`config.mk`:
```
export PLATFORM = asap7
export DESIGN_NAME = axi_pack_rd_arbiter
export DESIGN_NICKNAME = d
export VERILOG_FILES = /design/src/rtl/axi_pack_rd_arbiter.sv
export SDC_FILE = /design/constraint.sdc
export NUM_CORES = 1
export LEC_CHECK = 0
export BUFFER_PORTS_ARGS = -buffer_cell BUFx2_ASAP7_75t_R
export CAP_MARGIN = 20
export CORE_ASPECT_RATIO = 0.7
export CORE_MARGIN = 0.5
export CORE_UTILIZATION = 39
export CORNER = BC
export CTS_BUF_LIST = BUFx8_ASAP7_75t_R
export DETAILED_ROUTE_END_ITERATION = 7
export PLACE_DENSITY = 0.71
export SLEW_MARGIN = 10
export SYNTH_ARGS = -nofsm -noshare
export SYNTH_HDL_FRONTEND = slang
export SYNTH_SLANG_ARGS = --single-unit
```
`constraint.sdc`:
```
# times in ps, capacitances in fF
create_clock -name clk_i -period 530 [get_ports clk_i]
set_clock_uncertainty 20 [all_clocks]
set_input_delay 26.5 -clock clk_i [delete_from_list [all_inputs] [get_ports clk_i]]
set_output_delay 26.5 -clock clk_i [all_outputs]
set_load 2 [all_outputs]
```
`src/rtl/axi_pack_rd_arbiter.sv`:
```
// Round-robin AR arbiter with a registered output stage; R beats are steered back to the
// owner of the oldest outstanding burst through an in-order grant FIFO.
module axi_pack_rd_arbiter #(
    parameter int unsigned NumReq         = 2,
    parameter int unsigned ArPayWidth     = 64,
    parameter int unsigned DataWidth      = 32,
    parameter int unsigned MaxOutstanding = 8
) (
    input  logic                              clk_i,
    input  logic                              rst_ni,
    input  logic [NumReq-1:0]                 ar_valid_i,
    output logic [NumReq-1:0]                 ar_ready_o,
    input  logic [NumReq*ArPayWidth-1:0]      ar_pay_i,
    output logic                              mst_ar_valid_o,
    input  logic                              mst_ar_ready_i,
    output logic [ArPayWidth-1:0]             mst_ar_pay_o,
    input  logic                              mst_r_valid_i,
    output logic                              mst_r_ready_o,
    input  logic [DataWidth-1:0]              mst_r_data_i,
    input  logic                              mst_r_last_i,
    output logic [NumReq-1:0]                 r_valid_o,
    input  logic [NumReq-1:0]                 r_ready_i,
    output logic [DataWidth-1:0]              r_data_o,
    output logic                              r_last_o,
    output logic [$clog2(MaxOutstanding):0]   outstanding_o
);

    localparam int unsigned IdxW = (NumReq > 1) ? $clog2(NumReq) : 1;
    localparam int unsigned PtrW = (MaxOutstanding > 1) ? $clog2(MaxOutstanding) : 1;
    localparam int unsigned CntW = $clog2(MaxOutstanding) + 1;
    localparam logic [CntW-1:0] MaxCnt = CntW'(MaxOutstanding);

    logic [IdxW-1:0]       r_rr_ptr;
    logic                  r_stage_valid;
    logic [ArPayWidth-1:0] r_stage_pay;
    logic [IdxW-1:0]       r_fifo [MaxOutstanding];
    logic [PtrW-1:0]       r_wr_ptr;
    logic [PtrW-1:0]       r_rd_ptr;
    logic [CntW-1:0]       r_count;

    logic                  w_free;
    logic                  w_found;
    logic                  w_grant;
    logic [IdxW-1:0]       w_cand;
    logic [IdxW-1:0]       w_winner;
    logic [ArPayWidth-1:0] w_win_pay;
    logic [NumReq-1:0]     w_ar_ready;
    logic                  w_empty;
    logic [IdxW-1:0]       w_head;
    logic [NumReq-1:0]     w_r_valid;
    logic                  w_r_ready;
    logic                  w_push;
    logic                  w_pop;

    // Handshake rule on every channel: a beat moves on a clock edge where valid and ready
    // are both high; a valid, once raised, is expected to hold until it is accepted.

    assign w_free  = !r_stage_valid || mst_ar_ready_i;
    assign w_empty = (r_count == '0);
    assign w_head  = r_fifo[r_rd_ptr];

    // Scan starts just after the last winner so the most recent grantee has lowest priority.
    always_comb begin
        w_found   = 1'b0;
        w_winner  = '0;
        w_win_pay = '0;
        w_cand    = '0;
        for (int k = 1; k <= int'(NumReq); k++) begin
            w_cand = IdxW'((int'(r_rr_ptr) + k) % int'(NumReq));
            if (!w_found && ar_valid_i[w_cand]) begin
                w_found   = 1'b1;
                w_winner  = w_cand;
                w_win_pay = ar_pay_i[w_cand*ArPayWidth +: ArPayWidth];
            end
        end
    end

    // The count is registered, so a pop in a full cycle only frees a slot for the next cycle.
    assign w_grant = rst_ni && w_free && (r_count < MaxCnt) && w_found;
    assign w_push  = w_grant;

    always_comb begin
        w_ar_ready = '0;
        if (w_grant) begin
            w_ar_ready[w_winner] = 1'b1;
        end
    end

    always_comb begin
        w_r_valid = '0;
        w_r_ready = 1'b0;
        if (!w_empty) begin
            w_r_valid[w_head] = mst_r_valid_i;
            w_r_ready         = r_ready_i[w_head];
        end
    end

    assign w_pop = mst_r_valid_i && w_r_ready && mst_r_last_i;

    always_ff @(posedge clk_i or negedge rst_ni) begin
        if (!rst_ni) begin
            r_rr_ptr <= IdxW'(NumReq - 1);
        end else if (w_grant) begin
            r_rr_ptr <= w_winner;
        end
    end

    always_ff @(posedge clk_i or negedge rst_ni) begin
        if (!rst_ni) begin
            r_stage_valid <= 1'b0;
            r_stage_pay   <= '0;
        end else if (w_grant) begin
            r_stage_valid <= 1'b1;
            r_stage_pay   <= w_win_pay;
        end else if (mst_ar_ready_i) begin
            r_stage_valid <= 1'b0;
        end
    end

    always_ff @(posedge clk_i or negedge rst_ni) begin
        if (!rst_ni) begin
            for (int i = 0; i < int'(MaxOutstanding); i++) begin
                r_fifo[i] <= '0;
            end
            r_wr_ptr <= '0;
            r_rd_ptr <= '0;
        end else begin
            if (w_push) begin
                r_fifo[r_wr_ptr] <= w_winner;
                r_wr_ptr         <= r_wr_ptr + PtrW'(1);
            end
            if (w_pop) begin
                r_rd_ptr <= r_rd_ptr + PtrW'(1);
            end
        end
    end

    always_ff @(posedge clk_i or negedge rst_ni) begin
        if (!rst_ni) begin
            r_count <= '0;
        end else begin
            case ({w_push, w_pop})
                2'b10:   r_count <= r_count + CntW'(1);
                2'b01:   r_count <= r_count - CntW'(1);
                default: r_count <= r_count;
            endcase
        end
    end

    assign ar_ready_o     = w_ar_ready;
    assign mst_ar_valid_o = r_stage_valid;
    assign mst_ar_pay_o   = r_stage_pay;
    assign r_valid_o      = w_r_valid;
    assign mst_r_ready_o  = w_r_ready;
    assign r_data_o       = mst_r_data_i;
    assign r_last_o       = mst_r_last_i;
    assign outstanding_o  = r_count;

    a_no_pop_empty: assert property (@(posedge clk_i) disable iff (!rst_ni) !(w_pop && w_empty));
    a_ar_ready_1h:  assert property (@(posedge clk_i) disable iff (!rst_ni) $onehot0(ar_ready_o));
    a_r_valid_1h:   assert property (@(posedge clk_i) disable iff (!rst_ni) $onehot0(r_valid_o));

endmodule

```
---- Word-level counts from Yosys, hierarchy flattened ----
Index checks and enable logic that the tools add are counted.
cells by class
  order comparisons ....................... 10
  reduce and logical (&&, ||, !) cells .... 15
  add/sub/neg operators ................... 6
  mux-type cells .......................... 28
  div/mod/pow operators ................... 0
  shift operators ......................... 2
  equality and inequality tests ........... 2
  bitwise gates (word level) .............. 3
  multipliers ............................. 0
operator list
  cell                                                        number
  variable part select 128 x 8 -> 64 bit                      2
  2-to-1 mux 64 bit                                           2
  2-to-1 mux 1 bit                                            18
  logical AND 1 bit                                           9
  bitwise mux 8 bit                                           1
  >= comparator 4 bit, second input constant                  2
  less-than comparator 1 x 2 -> 1 bit, second input constant  4
  inverter 3 -> 4 bit                                         2
  one-hot mux 4 bit (2 select lines)                          1
  adder 3 x 1 -> 3 bit, second input constant                 2
  adder 4 x 1 -> 4 bit, second input constant                 1
  zero test 4 bit                                             1
  less-than comparator 4 x 1 -> 1 bit, second input constant  1
  less-than comparator 4 bit, second input constant           1
  2-to-1 mux 2 bit                                            2
  nonzero test 2 bit                                          2
  subtractor 4 x 1 -> 4 bit, second input constant            1
  binary-select mux 1 bit (select 3 bit)                      1
  demux 1 bit (select 3 bit)                                  1
  adder 1 bit, second input constant                          2
  bitwise AND 2 bit                                           1
  demux 1 bit (select 1 bit)                                  2
  equality test 2 x 1 -> 1 bit, second input constant         1
  equality test 2 bit, second input constant                  1
  other kinds (3)                                             5
word-level totals
  bits in read-only memories .............. 0
  register bits after elaboration ......... 84
  bits in writable memories ............... 0
  word-level logic and storage cells ...... 80
  input port bits ......................... 169
  memories ................................ 0
  latch bits .............................. 0

---- Depth between registers and ports, before layout ----
Gate-level depths: netlist of the first run.
  depth in word-level cells ............... 12
  depth in mapped cells ................... 11
  gate-level depth less buffers ........... 10

---- Worst setup path after synthesis of the first run ----
Ideal clock, no wire load.
  path type ............................... register to register
  start point ............................. register r_rd_ptr[2]
  end point ............................... register r_count[2], in the netlist outstanding_o[2]
  period minus slack after synthesis ...... 280.5 ps
  data arrival time ....................... 245.8 ps
  path slack .............................. 249.5 ps
  stages on the path, launching flop included .. 12
  path buffers ............................ 1
  library setup time ...................... 14.7 ps
  data required time ...................... 495.3 ps
  path through ............................ DFFASRHQNx1 -> BUFx6f -> NAND2x1 -> OA211x2 -> NOR3x1 -> OR4x2 -> AOI21x1 -> FAx1 -> INVx1 -> AND3x1 -> AO22x1 -> XNOR2x2
between the ends
  longest elaborated chain between the ends .. 11
  elaborated cells between the ends (all ways) .. 13
  classes of those cells .................. 2 x eq/ne; 7 x mux; 1 x bitwise; 3 x reduce/logical
RTL lines
  item                                                                             RTL line  RTL
  start: declaration                                                               38        logic [PtrW-1:0] r_rd_ptr;
  start signal: assignment                                                         133       r_rd_ptr <= r_rd_ptr + PtrW'(1);
  inverter 3 -> 4 bit (implied by the code) *                                      60        assign w_head = r_fifo[r_rd_ptr];
  binary-select mux 1 bit (select 3 bit) *                                         60
  2-to-1 mux 1 bit (implied by the code) * (2 in series)                           60
  2-to-1 mux 1 bit (implied by the code) * (2 in series)                           94        w_r_ready = r_ready_i[w_head];
  2-to-1 mux 1 bit *                                                               92        if (!w_empty) begin
  logical AND 1 bit * (2 in series)                                                98        assign w_pop = mst_r_valid_i && w_r_ready && mst_r_last_i;
  equality test 2 x 1 -> 1 bit / equality test 2 bit (equally long branches)       142       case ({w_push, w_pop})
  one-hot mux 4 bit (2 select lines) / nonzero test 2 bit (equally long branches)  n/a
  end signal: assignment                                                           143       2'b10: r_count <= r_count + CntW'(1);
  end signal: assignment                                                           144       2'b01: r_count <= r_count - CntW'(1);
  end signal: assignment                                                           145       default: r_count <= r_count;
  end: declaration                                                                 39        logic [CntW-1:0] r_count;
Mark *: on every way between the ends. The rest lies on a longest branch, timed or not. The select of a mux whose other input is x is not followed.
A chain may end at the register's enable or synchronous reset.

---- Final worst setup path of the first run ----
  start point ............................. register r_count[3], in the netlist outstanding_o[3]
  end point ............................... output port ar_ready_o[0]
between the ends
  longest elaborated chain between the ends .. 4
RTL lines
  item                             RTL line  RTL
  less-than comparator 4 bit       79        assign w_grant = rst_ni && w_free && (r_count < MaxCnt) && w_found;
  logical AND 1 bit (2 in series)  79
  2-to-1 mux 2 bit                 84        if (w_grant) begin
  end: declaration                 12        output logic [NumReq-1:0] ar_ready_o,
No other way between the ends.

==> reports/results.ini, run 1 <==
[finish]
drive_gt1_share_pct=55.38
final_util_pct=58.06
syn_to_final_growth_pct=44.69
num_antenna_cells=0
final_cell_area_um2=94.08
fin_nets=992

[placed_design]
placed_area_um2=82.16
preCtsSetupSlack_ps=220.6
port_buffers=211
hpwlAfterDp_um=1060
place.gp.congestion=0.5680

[setup_path]
start_kind=flop
crit_chain=OA211x2 -> OAI21x1 -> BUFx3 -> NOR2x1 -> BUFx2
endpoint_kind=output pin
rrSetupSlack_ps=223
reg2reg_from=r_rd_ptr[2]
worstSetupStartpoint=outstanding_o[3]
crit_required_ps=484
critPathTopFamily=compound AO/OA/AOI/OAI gates
critical_path_class=reg2out
cpMaxStageDelayCell=OAI21x1
critPathBufInv=2
worstPathArrival_ps=275
max_stage_delay_ps=60
path_max_fanout=39

[logic_synthesis]
ys_top_cells_by_area=DFFASRHQNx1, AO221x1, OA21x2
synthSimpleGateAreaFrac_pct=7.220
synth_top_area_cell=DFFASRHQNx1
synth.ff_latch_count=84
syn_area_per_cell_um2=0.1468
synth_top_cell_area_share_pct=48.97
yosysMostFrequentCell=DFFASRHQNx1
synth_async_sr_flop_share_pct=100.0
synthAdderAreaFrac_pct=0.3139
ys.flop_type=DFFASRHQNx1
synth_area_um2=65.03
ys_warn_count=1
synth_compound_area_share_pct=28.81
synthTopCellsByCount=DFFASRHQNx1, INVx1, OA21x2
synth_comb_area_leader=compound AO/OA/AOI/OAI gates
ys_seq_area_share_pct=48.97
synthCells=443
synth.distinct_cells=31
synth_xor_area_share_pct=1.749

[detailed_routing]
route.detailed.drc=0
ant_nets=0
wl_per_cell_um=1.793
finalWirelength_um=1623
route.vias.total=5949
vias_per_cell=6.573
first_pass_iters=4
initialDrtViolationCount=229

[pwr]
leakage_nw=47.25
fin_total_pwr_mw=1.343
power_density_nw_per_um2=14270
ir_drop_mv=5.215

[timing]
fin_crit_ps=321.5
finalSetupViolations=0
max_freq_mhz=3111
relSlewSlack_pct=44.94
min_period_over_period_pct=60.65
worst_pin_slew_ps=176.2
setup-tns-final_ps=0
rsz0062_at_grt=no
finalHoldViolations=0
setup_slack_ps=208.5
maxSlewViolCount=0

[cts]
clock_tree.buffer_depth=2
hold_buffers=133
postCtsSetupBuffers=0
htreeDepth=3
cts_root_buffer=BUFx8
clock_latency_ps=41
clkTransAtPathRegs_ps=14
tritoncts=done
cts_resized=0
numCtsBuffers=9
clock_sinks=84

[grt]
grt_pass1_vias=5618
grt_pass1_wl_um=2549
grt_max_degree=75
track_usage_pct=10.10
grt-ovfl-total=0

[min_path]
min_path_type=in2async

[status]
status=completed

[floorplan]
ioPinCount=276
num_rows=39
dieWidth_um=16.43
die_y_um=11.80
die_area_um2=194.0
start_util_pct=40.13
core_area_um2=162.1

[flow_run]
max-cap-violations=0

## cell type report
cell class | count | area (µm²)
clock buffers | 10 | 1.750
clock inverters | 6 | 0.4811
fillers | 816 | 67.97
inverters | 83 | 3.630
multi-input cells | 211 | 24.77
flip-flops and latches | 84 | 31.84
well taps | 78 | 2.274
tie cells | 84 | 3.674
repair buffers | 349 | 25.66
## cells by family after synthesis
kind of cell / after synthesis
simple gates: 48
fa+ha+maj: 1
compound gates: 155
xor+xnor: 7
buf+inv: 147
flops: 84
other cells: 1
## worst register-to-register path, stage by stage (launching register included)
cell         delay [ps]
DFFASRHQNx1          66
NAND2x1              16
OA211x2              24
NOR3x1               17
OR4x2                40
AOI21x1              22
FAx1                 22
INVx1                10
AND3x1               17
AO22x1               18
XNOR2x2              21
## state kept, by name, indices dropped and copies added (netlist names)
signal and flops:
mst_ar_valid_o 1, r_rd_ptr 3, r_rr_ptr 1, outstanding_o 4, mst_ar_pay_o 64, r_fifo 8
r_wr_ptr 3
## final timing paths
path                                     to  cells past startpoint
max                           ar_ready_o[0]                      5
min                         mst_ar_pay_o[4]                      3
max in group asynchronous          r_rr_ptr                      3
min reg2reg                outstanding_o[3]                      1
min in group clk_i         mst_ar_pay_o[16]                      4
max reg2reg                outstanding_o[2]                     10
## power breakdown
group | switching [mW] | internal, mW
clock | 0.0897 | 0.0915
combinational | 0.313 | 0.356
sequential | 0.0636 | 0.429
## layer usage
metal  share of wire, %  vias up  routed length [µm]  GRT usage (%)
M3                   46      490                 743          19.90
M1                    -     2177                   -              -
M5                  5.2       18                  84          3.042
M6                 0.12        0                   2         0.3003
M2                   35     3116                 567          22.82
M4                   14      148                 225          3.830
M7                    0        -                   0              0
## cells in the final DEF, fill, tap and decap left out, drive strengths merged, types with 5 or more instances in the layout
master and n:
AND2 6, AND3 5, AND4 5, AO21 7, AO221 64, BUF 359, DFFASRHQN 84, INV 89
NAND2 11, NOR2 7, OA21 70, OA211 5, OR3 5, TIEHI 84, XNOR2 6
## metrics by stage
stage                     hold slack (ps)  cells
after floorplan                    -19.29    526
after global placement              15.39    755
after detailed placement            15.89    756
after CTS                           2.164    905
after global routing                1.684    905
final                               1.065    905
Note: power is estimated with default switching activity, not from simulation.
==> inputs of run 2 (changes only) <==
--- a/config.mk
+++ b/config.mk
@@ -5,6 +5,7 @@
 export SDC_FILE = /design/constraint.sdc
 export NUM_CORES = 1
 export LEC_CHECK = 0
+export ABC_AREA = 1
 export BUFFER_PORTS_ARGS = -buffer_cell BUFx2_ASAP7_75t_R
 export CAP_MARGIN = 20
 export CORE_ASPECT_RATIO = 0.7
@@ -13,7 +14,7 @@
 export CORNER = BC
 export CTS_BUF_LIST = BUFx8_ASAP7_75t_R
 export DETAILED_ROUTE_END_ITERATION = 7
-export PLACE_DENSITY = 0.71
+export PLACE_DENSITY = 0.68
 export SLEW_MARGIN = 10
 export SYNTH_ARGS = -nofsm -noshare
 export SYNTH_HDL_FRONTEND = slang
==> constraint.sdc (replaced) <==
# times in ps, capacitances in fF
create_clock -name clk_i -period 277 [get_ports clk_i]
set_clock_uncertainty 20 [all_clocks]
set_input_delay 13.85 -clock clk_i [delete_from_list [all_inputs] [get_ports clk_i]]
set_output_delay 13.85 -clock clk_i [all_outputs]
set_load 2 [all_outputs]
==> run 2 against run 1 <==
The flow now finishes with violations (slew limit, setup timing). Routed wire length rose by 65%. Register-to-register slack got worse by 270 ps. Global-route usage rose by 0.87 points. Via count increased by 62%. Combinational power rose to 4.5 times the previous value. Cell area up 52%. Area after synthesis rose by 57%. Sequential power up 91%. First-iteration DRC count is 17% lower. Largest power group unchanged. Highest routed layer unchanged.
==> reports/results.ini, run 2 <==
[status]
status=finished, violations left
violations=slew limit, setup timing

[floorplan]
dieWidth_um=20.31
num_rows=49
die_area_um2=295.0
die_y_um=14.52
ioPinCount=276
start_util_pct=40.04
core_area_um2=254.3

[placed_design]
port_buffers=211
numPlacedInstances=1188
place.gp.congestion=0.5590
hpwlAfterDp_um=1707

[detailed_routing]
wl_m2_um=1029
ant_nets=0
wl_m3_um=1224
initialDrtViolationCount=189
vias_per_cell=6.501
route.vias.total=9615
finalWirelength_um=2670
wl_m4_um=347
first_pass_iters=5
wl_per_cell_um=1.805
route.detailed.drc=0

[grt]
grt_max_degree=95
grt_pass1_wl_um=4228
grt-ovfl-total=0
grt_pass1_vias=9029
track_usage_pct=10.98

[finish]
num_antenna_cells=0
largest_reg_flops=64
final_common_cell=BUFx2
final_cell_count_no_fill=1479
nFillCells=1366
drive_gt1_share_pct=49.89
mostFrequentLayoutCells=BUFx2, AO21x1, NAND2x1
fin_nets=1548
syn_to_final_growth_pct=40.50

[cts]
clock_latency_ps=42
clock_tree.buffer_depth=2
numCtsBuffers=9
cts_root_buffer=BUFx8
clock_sinks=84
tritoncts=done
htreeDepth=3
clkTransAtPathRegs_ps=14

[timing]
min_period_over_period_pct=118.3
setup-tns-final_ps=-997.8
rsz0062_at_grt=yes
worst_pin_slew_ps=337.9
maxSlewViolCount=22
finalHoldViolations=0
finalSetupViolations=34
max_freq_mhz=3052
setup_slack_ps=-50.67
relSlewSlack_pct=-5.583
holdWs_ps=5.822
fin_crit_ps=327.7

[logic_synthesis]
ys.flop_type=DFFASRHQNx1
ys_warn_count=1
ys_seq_area_share_pct=31.27
synth.ff_latch_count=84
syn_area_per_cell_um2=0.1194
yosysMostFrequentCell=AO21x1
synth_top_cell_area_share_pct=31.27
synth_async_sr_flop_share_pct=100.0
ys_top_cells_by_area=DFFASRHQNx1, AO21x1, NAND2x1
synthCells=853
synthTopCellsByCount=AO21x1, NAND2x1, INVx1
synth_area_um2=101.8
synth_top_area_cell=DFFASRHQNx1
synth.distinct_cells=27

[setup_path]
path_max_fanout=94
max_stage_delay_ps=56
critical_path_class=reg2reg
crit_required_ps=295
cpMaxStageDelayCell=DFFASRHQNx1
endpoint_kind=flop
start_kind=flop
cpMostUsedCell=AO21x1
worstPathArrival_ps=346
crit_chain=BUFx10 -> AND2x4 -> AO21x1 -> AO21x1 -> OA22x2 -> BUFx2

[pwr]
ir_drop_mv=9.463
leakage_nw=77.01
fin_total_pwr_mw=4.313
power_density_nw_per_um2=30140

[flow_run]
max-cap-violations=0

[min_path]
min_path_type=in2reg

run 2: layout make-up:
| cell class | count | area [µm²] | share of cell area (%) |
|---|---|---|---|
| Sequential cell | 84 | 31.84 | 22.25 |
| Clock inverter | 4 | 0.2333 | 0.1630 |
| Clock buffer | 10 | 1.750 | 1.223 |
| Inverter | 102 | 4.593 | 3.210 |
| Multi-Input combinational cell | 572 | 58.33 | 40.77 |
| Tap cell | 98 | 2.858 | 1.997 |
| Tie cell | 84 | 3.674 | 2.568 |
| Timing Repair Buffer | 525 | 39.80 | 27.82 |
run 2: routing by layer:
metal  vias up  share of wire [%]  global-route usage, %
M6           0              0.037                 0.1106
M4         166                 13                  4.064
M7           -                  0                      0
M5          10                2.5                  1.816
M1        3714                  -                      -
M2        5030                 39                  26.45
M3         695                 46                  21.22
run 2: repair_timing:
item,in CTS,in global routing
hold endpoints to repair,150,23
setup buffers,2,8
hold buffers,242,23
pin swaps,2,5
endpoints found under the setup margin,1,39
cloned,1,0
resized for setup,2,6
run 2: through the flow:
stage	utilization [%]	cell area (µm²)	setup slack, ps
finish	56.26	143.1	-50.67
global route	56.26	143.1	-20.54
CTS	55.08	140.1	0.5211
detailed placement	47.26	120.2	-1.077
global placement	47.26	120.2	3.977
floorplan	-	105.5	-18.40
run 2: cells by family after synthesis:
kind of cell	count (synthesis)	share of synthesized area [%]
buffers and inverters	196	11.65
XOR/XNOR	8	1.288
AND/OR/NAND/NOR	254	22.39
flip-flops	84	31.27
adder cells (fa/ha/maj)	1	0.2004
AO/OA/AOI/OAI	309	33.16
other	1	0.04295
run 2: path summary, 6_finish.rpt:
| path | startpoint | end | slack, ps | depth (start not counted) |
|---|---|---|---|---|
| max in group asynchronous | rst_ni | r_rr_ptr | 176 | 4 |
| max reg2reg | r_rr_ptr | mst_ar_pay_o[28] | -51 | 6 |
| min in group asynchronous | rst_ni | mst_ar_pay_o[33] | 6 | 4 |
| max | r_rr_ptr | mst_ar_pay_o[28] | -51 | 6 |
| min reg2reg | mst_ar_pay_o[3] | mst_ar_pay_o[3] | 29 | 2 |
| min | ar_pay_i[25] | mst_ar_pay_o[25] | 6 | 5 |
run 2: critical path, delay by kind of cell (launching register included):
family                 cells  cell delay [ps]
buffers and inverters      2               44
flip-flops                 1               56
AND/OR/NAND/NOR            1               51
AO/OA/AOI/OAI              3               50
run 2: where the power goes:
group          internal, mW  switching (mW)
clock                 0.168           0.163
combinational          1.50            1.54
sequential            0.832           0.108
==> inputs of run 3 (changes only) <==
--- a/config.mk
+++ b/config.mk
@@ -5,7 +5,6 @@
 export SDC_FILE = /design/constraint.sdc
 export NUM_CORES = 1
 export LEC_CHECK = 0
-export ABC_AREA = 1
 export BUFFER_PORTS_ARGS = -buffer_cell BUFx2_ASAP7_75t_R
 export CAP_MARGIN = 20
 export CORE_ASPECT_RATIO = 0.7
@@ -14,7 +13,7 @@
 export CORNER = BC
 export CTS_BUF_LIST = BUFx8_ASAP7_75t_R
 export DETAILED_ROUTE_END_ITERATION = 7
-export PLACE_DENSITY = 0.68
+export PLACE_DENSITY = 0.73
 export SLEW_MARGIN = 10
 export SYNTH_ARGS = -nofsm -noshare
 export SYNTH_HDL_FRONTEND = slang
==> run 3 against run 2 <==
Sequential share of layout area grew 8.0 points. The flow now finishes without violations. First-iteration DRC count rose by 13%. Sequential cell count did not move. Highest routed layer unchanged. Die area decreased by 34%. Via count fell by 30%. Largest cell class is now non-clock buffers.
==> reports/results.ini, run 3 (synthesized netlist as in run 1, its figures left out) <==
[pwr]
p_sw_share_pct=33.72
p_int_mw=1.893
fin_total_pwr_mw=2.856
clkPwrFrac_pct=11.6
p_sw_mw=0.9630
pwr-share-seq_pct=32.6
leakage_nw=54.62
power_density_nw_per_um2=27180
ir_drop_mv=8.611
combPwrFrac_pct=55.9

[cts]
htreeDepth=3
clkTransAtPathRegs_ps=12
clock_tree.buffer_depth=2
tritoncts=done
clock_sinks=84
cts_root_buffer=BUFx8
numCtsBuffers=9
clock_latency_ps=41

[detailed_routing]
finalWirelength_um=1868
initialDrtViolationCount=213
route.detailed.drc=0
route.vias.total=6703
wl_per_cell_um=1.774
vias_per_cell=6.366
ant_nets=0
first_pass_iters=4

[setup_path]
critical_path_class=reg2reg
endpoint_kind=flop
path_max_fanout=9
rrSetupSlack_ps=0.9
worstPathArrival_ps=285
crit_required_ps=286
start_kind=flop

[floorplan]
ioPinCount=276
die_area_um2=194.0
dieWidth_um=16.43
start_util_pct=40.13
num_rows=39
die_y_um=11.80
core_area_um2=162.1

[placed_design]
numPlacedInstances=769
place.gp.congestion=0.5981
port_buffers=211
hpwlAfterDp_um=1115
preCtsSetupSlack_ps=-0.9298

[finish]
largest_reg_flops=64
final_util_pct=64.85
num_antenna_cells=0
nFillCells=773
syn_to_final_growth_pct=61.61
fin_nets=1141
mostFrequentLayoutCells=BUFx2, INVx1, DFFASRHQNx1, TIEHIx1, OA21x2
final_common_cell=BUFx2
final_cell_count_no_fill=1053
drive_gt1_share_pct=62.26

[timing]
min_period_over_period_pct=99.67
maxSlewViolCount=0
fin_crit_ps=276.1
finalSetupViolations=0
relSlewSlack_pct=54.96
finalHoldViolations=0
setup-tns-final_ps=0
worst_pin_slew_ps=144.1
max_freq_mhz=3622
setup_slack_ps=0.9100
rsz0062_at_grt=yes

[flow_run]
max-cap-violations=0

[min_path]
min_path_type=in2reg

[grt]
grt_pass1_vias=5892
track_usage_pct=10.40
grt_pass1_wl_um=2612
grt-ovfl-total=0
grt_max_degree=85

[status]
status=completed

run 3: cell count changes in the layout (fill, tap and decap cells not counted), moves of 57 or more:
cell / change
AO221x1: +64
AO21x1: -134
OA22x2: -64
AOI21x1: -77
OA21x2: +68
NAND2x1: -128
AND2x2: -57
run 3: power groups by stage:
stage               Sequential, mW  Clock (mW)  Combinational (mW)
CTS                          0.929       0.337                1.45
detailed placement           0.939           0                1.24
finish                       0.930       0.330                1.60
floorplan                    0.927           0               0.889
global route                 0.941       0.349                1.66
global placement             0.935           0                1.23
run 3: repair_timing:
item / in CTS / in global routing
hold endpoints to repair: 150 / 30
gates resized for setup: 0 / 1
setup buffers: 2 / 1
hold buffers: 161 / 105
setup endpoints to repair: 1 / 1
pin swaps: 0 / 1
run 3: critical path, stage by stage, from the launching register on:
cell         delay, ps
DFFASRHQNx1         42
BUFx6f              18
NAND2x1              8
OA211x2             24
NOR3x1              13
OR4x2               34
AOI21x1             15
FAx1                18
INVx1               10
AND3x1              19
AO22x2              18
XNOR2x2             21
run 3: final timing paths:
check / to / cells past startpoint / from
max: outstanding_o[2] / 11 / r_rd_ptr[2]
min: mst_ar_pay_o[15] / 5 / ar_pay_i[79]
max reg2reg: outstanding_o[2] / 11 / r_rd_ptr[2]
min reg2reg: r_fifo[1] / 2 / r_fifo[1]
max in group asynchronous: r_rr_ptr / 6 / rst_ni
min in group asynchronous: mst_ar_pay_o[58] / 6 / rst_ni
run 3: metrics by stage:
| step | instance area (µm²) | hold WS (ps) |
|---|---|---|
| after CTS | 97.34 | -21.68 |
| after global placement | 83.32 | 2.683 |
| after floorplan | 68.66 | -31.94 |
| final | 105.1 | 3.616 |
| after global routing | 105.1 | 2.133 |
| after detailed placement | 83.32 | 2.940 |
run 3: final cells by class:
cell class	count	area [µm²]	area share [%]
inverters	83	3.630	3.454
well taps	78	2.274	2.164
flip-flops and latches	84	31.84	30.30
clock buffers	10	1.750	1.665
multi-input cells	211	24.79	23.58
tie cells	84	3.674	3.496
clock inverters	5	0.3499	0.3330
repair buffers	498	36.79	35.00
run 3: per-layer routing:
metal	GRT usage [%]	routed length, µm
M4	4.138	276
M5	3.216	85
M2	22.21	606
M7	0	0
M3	21.36	898
M6	0.2336	2
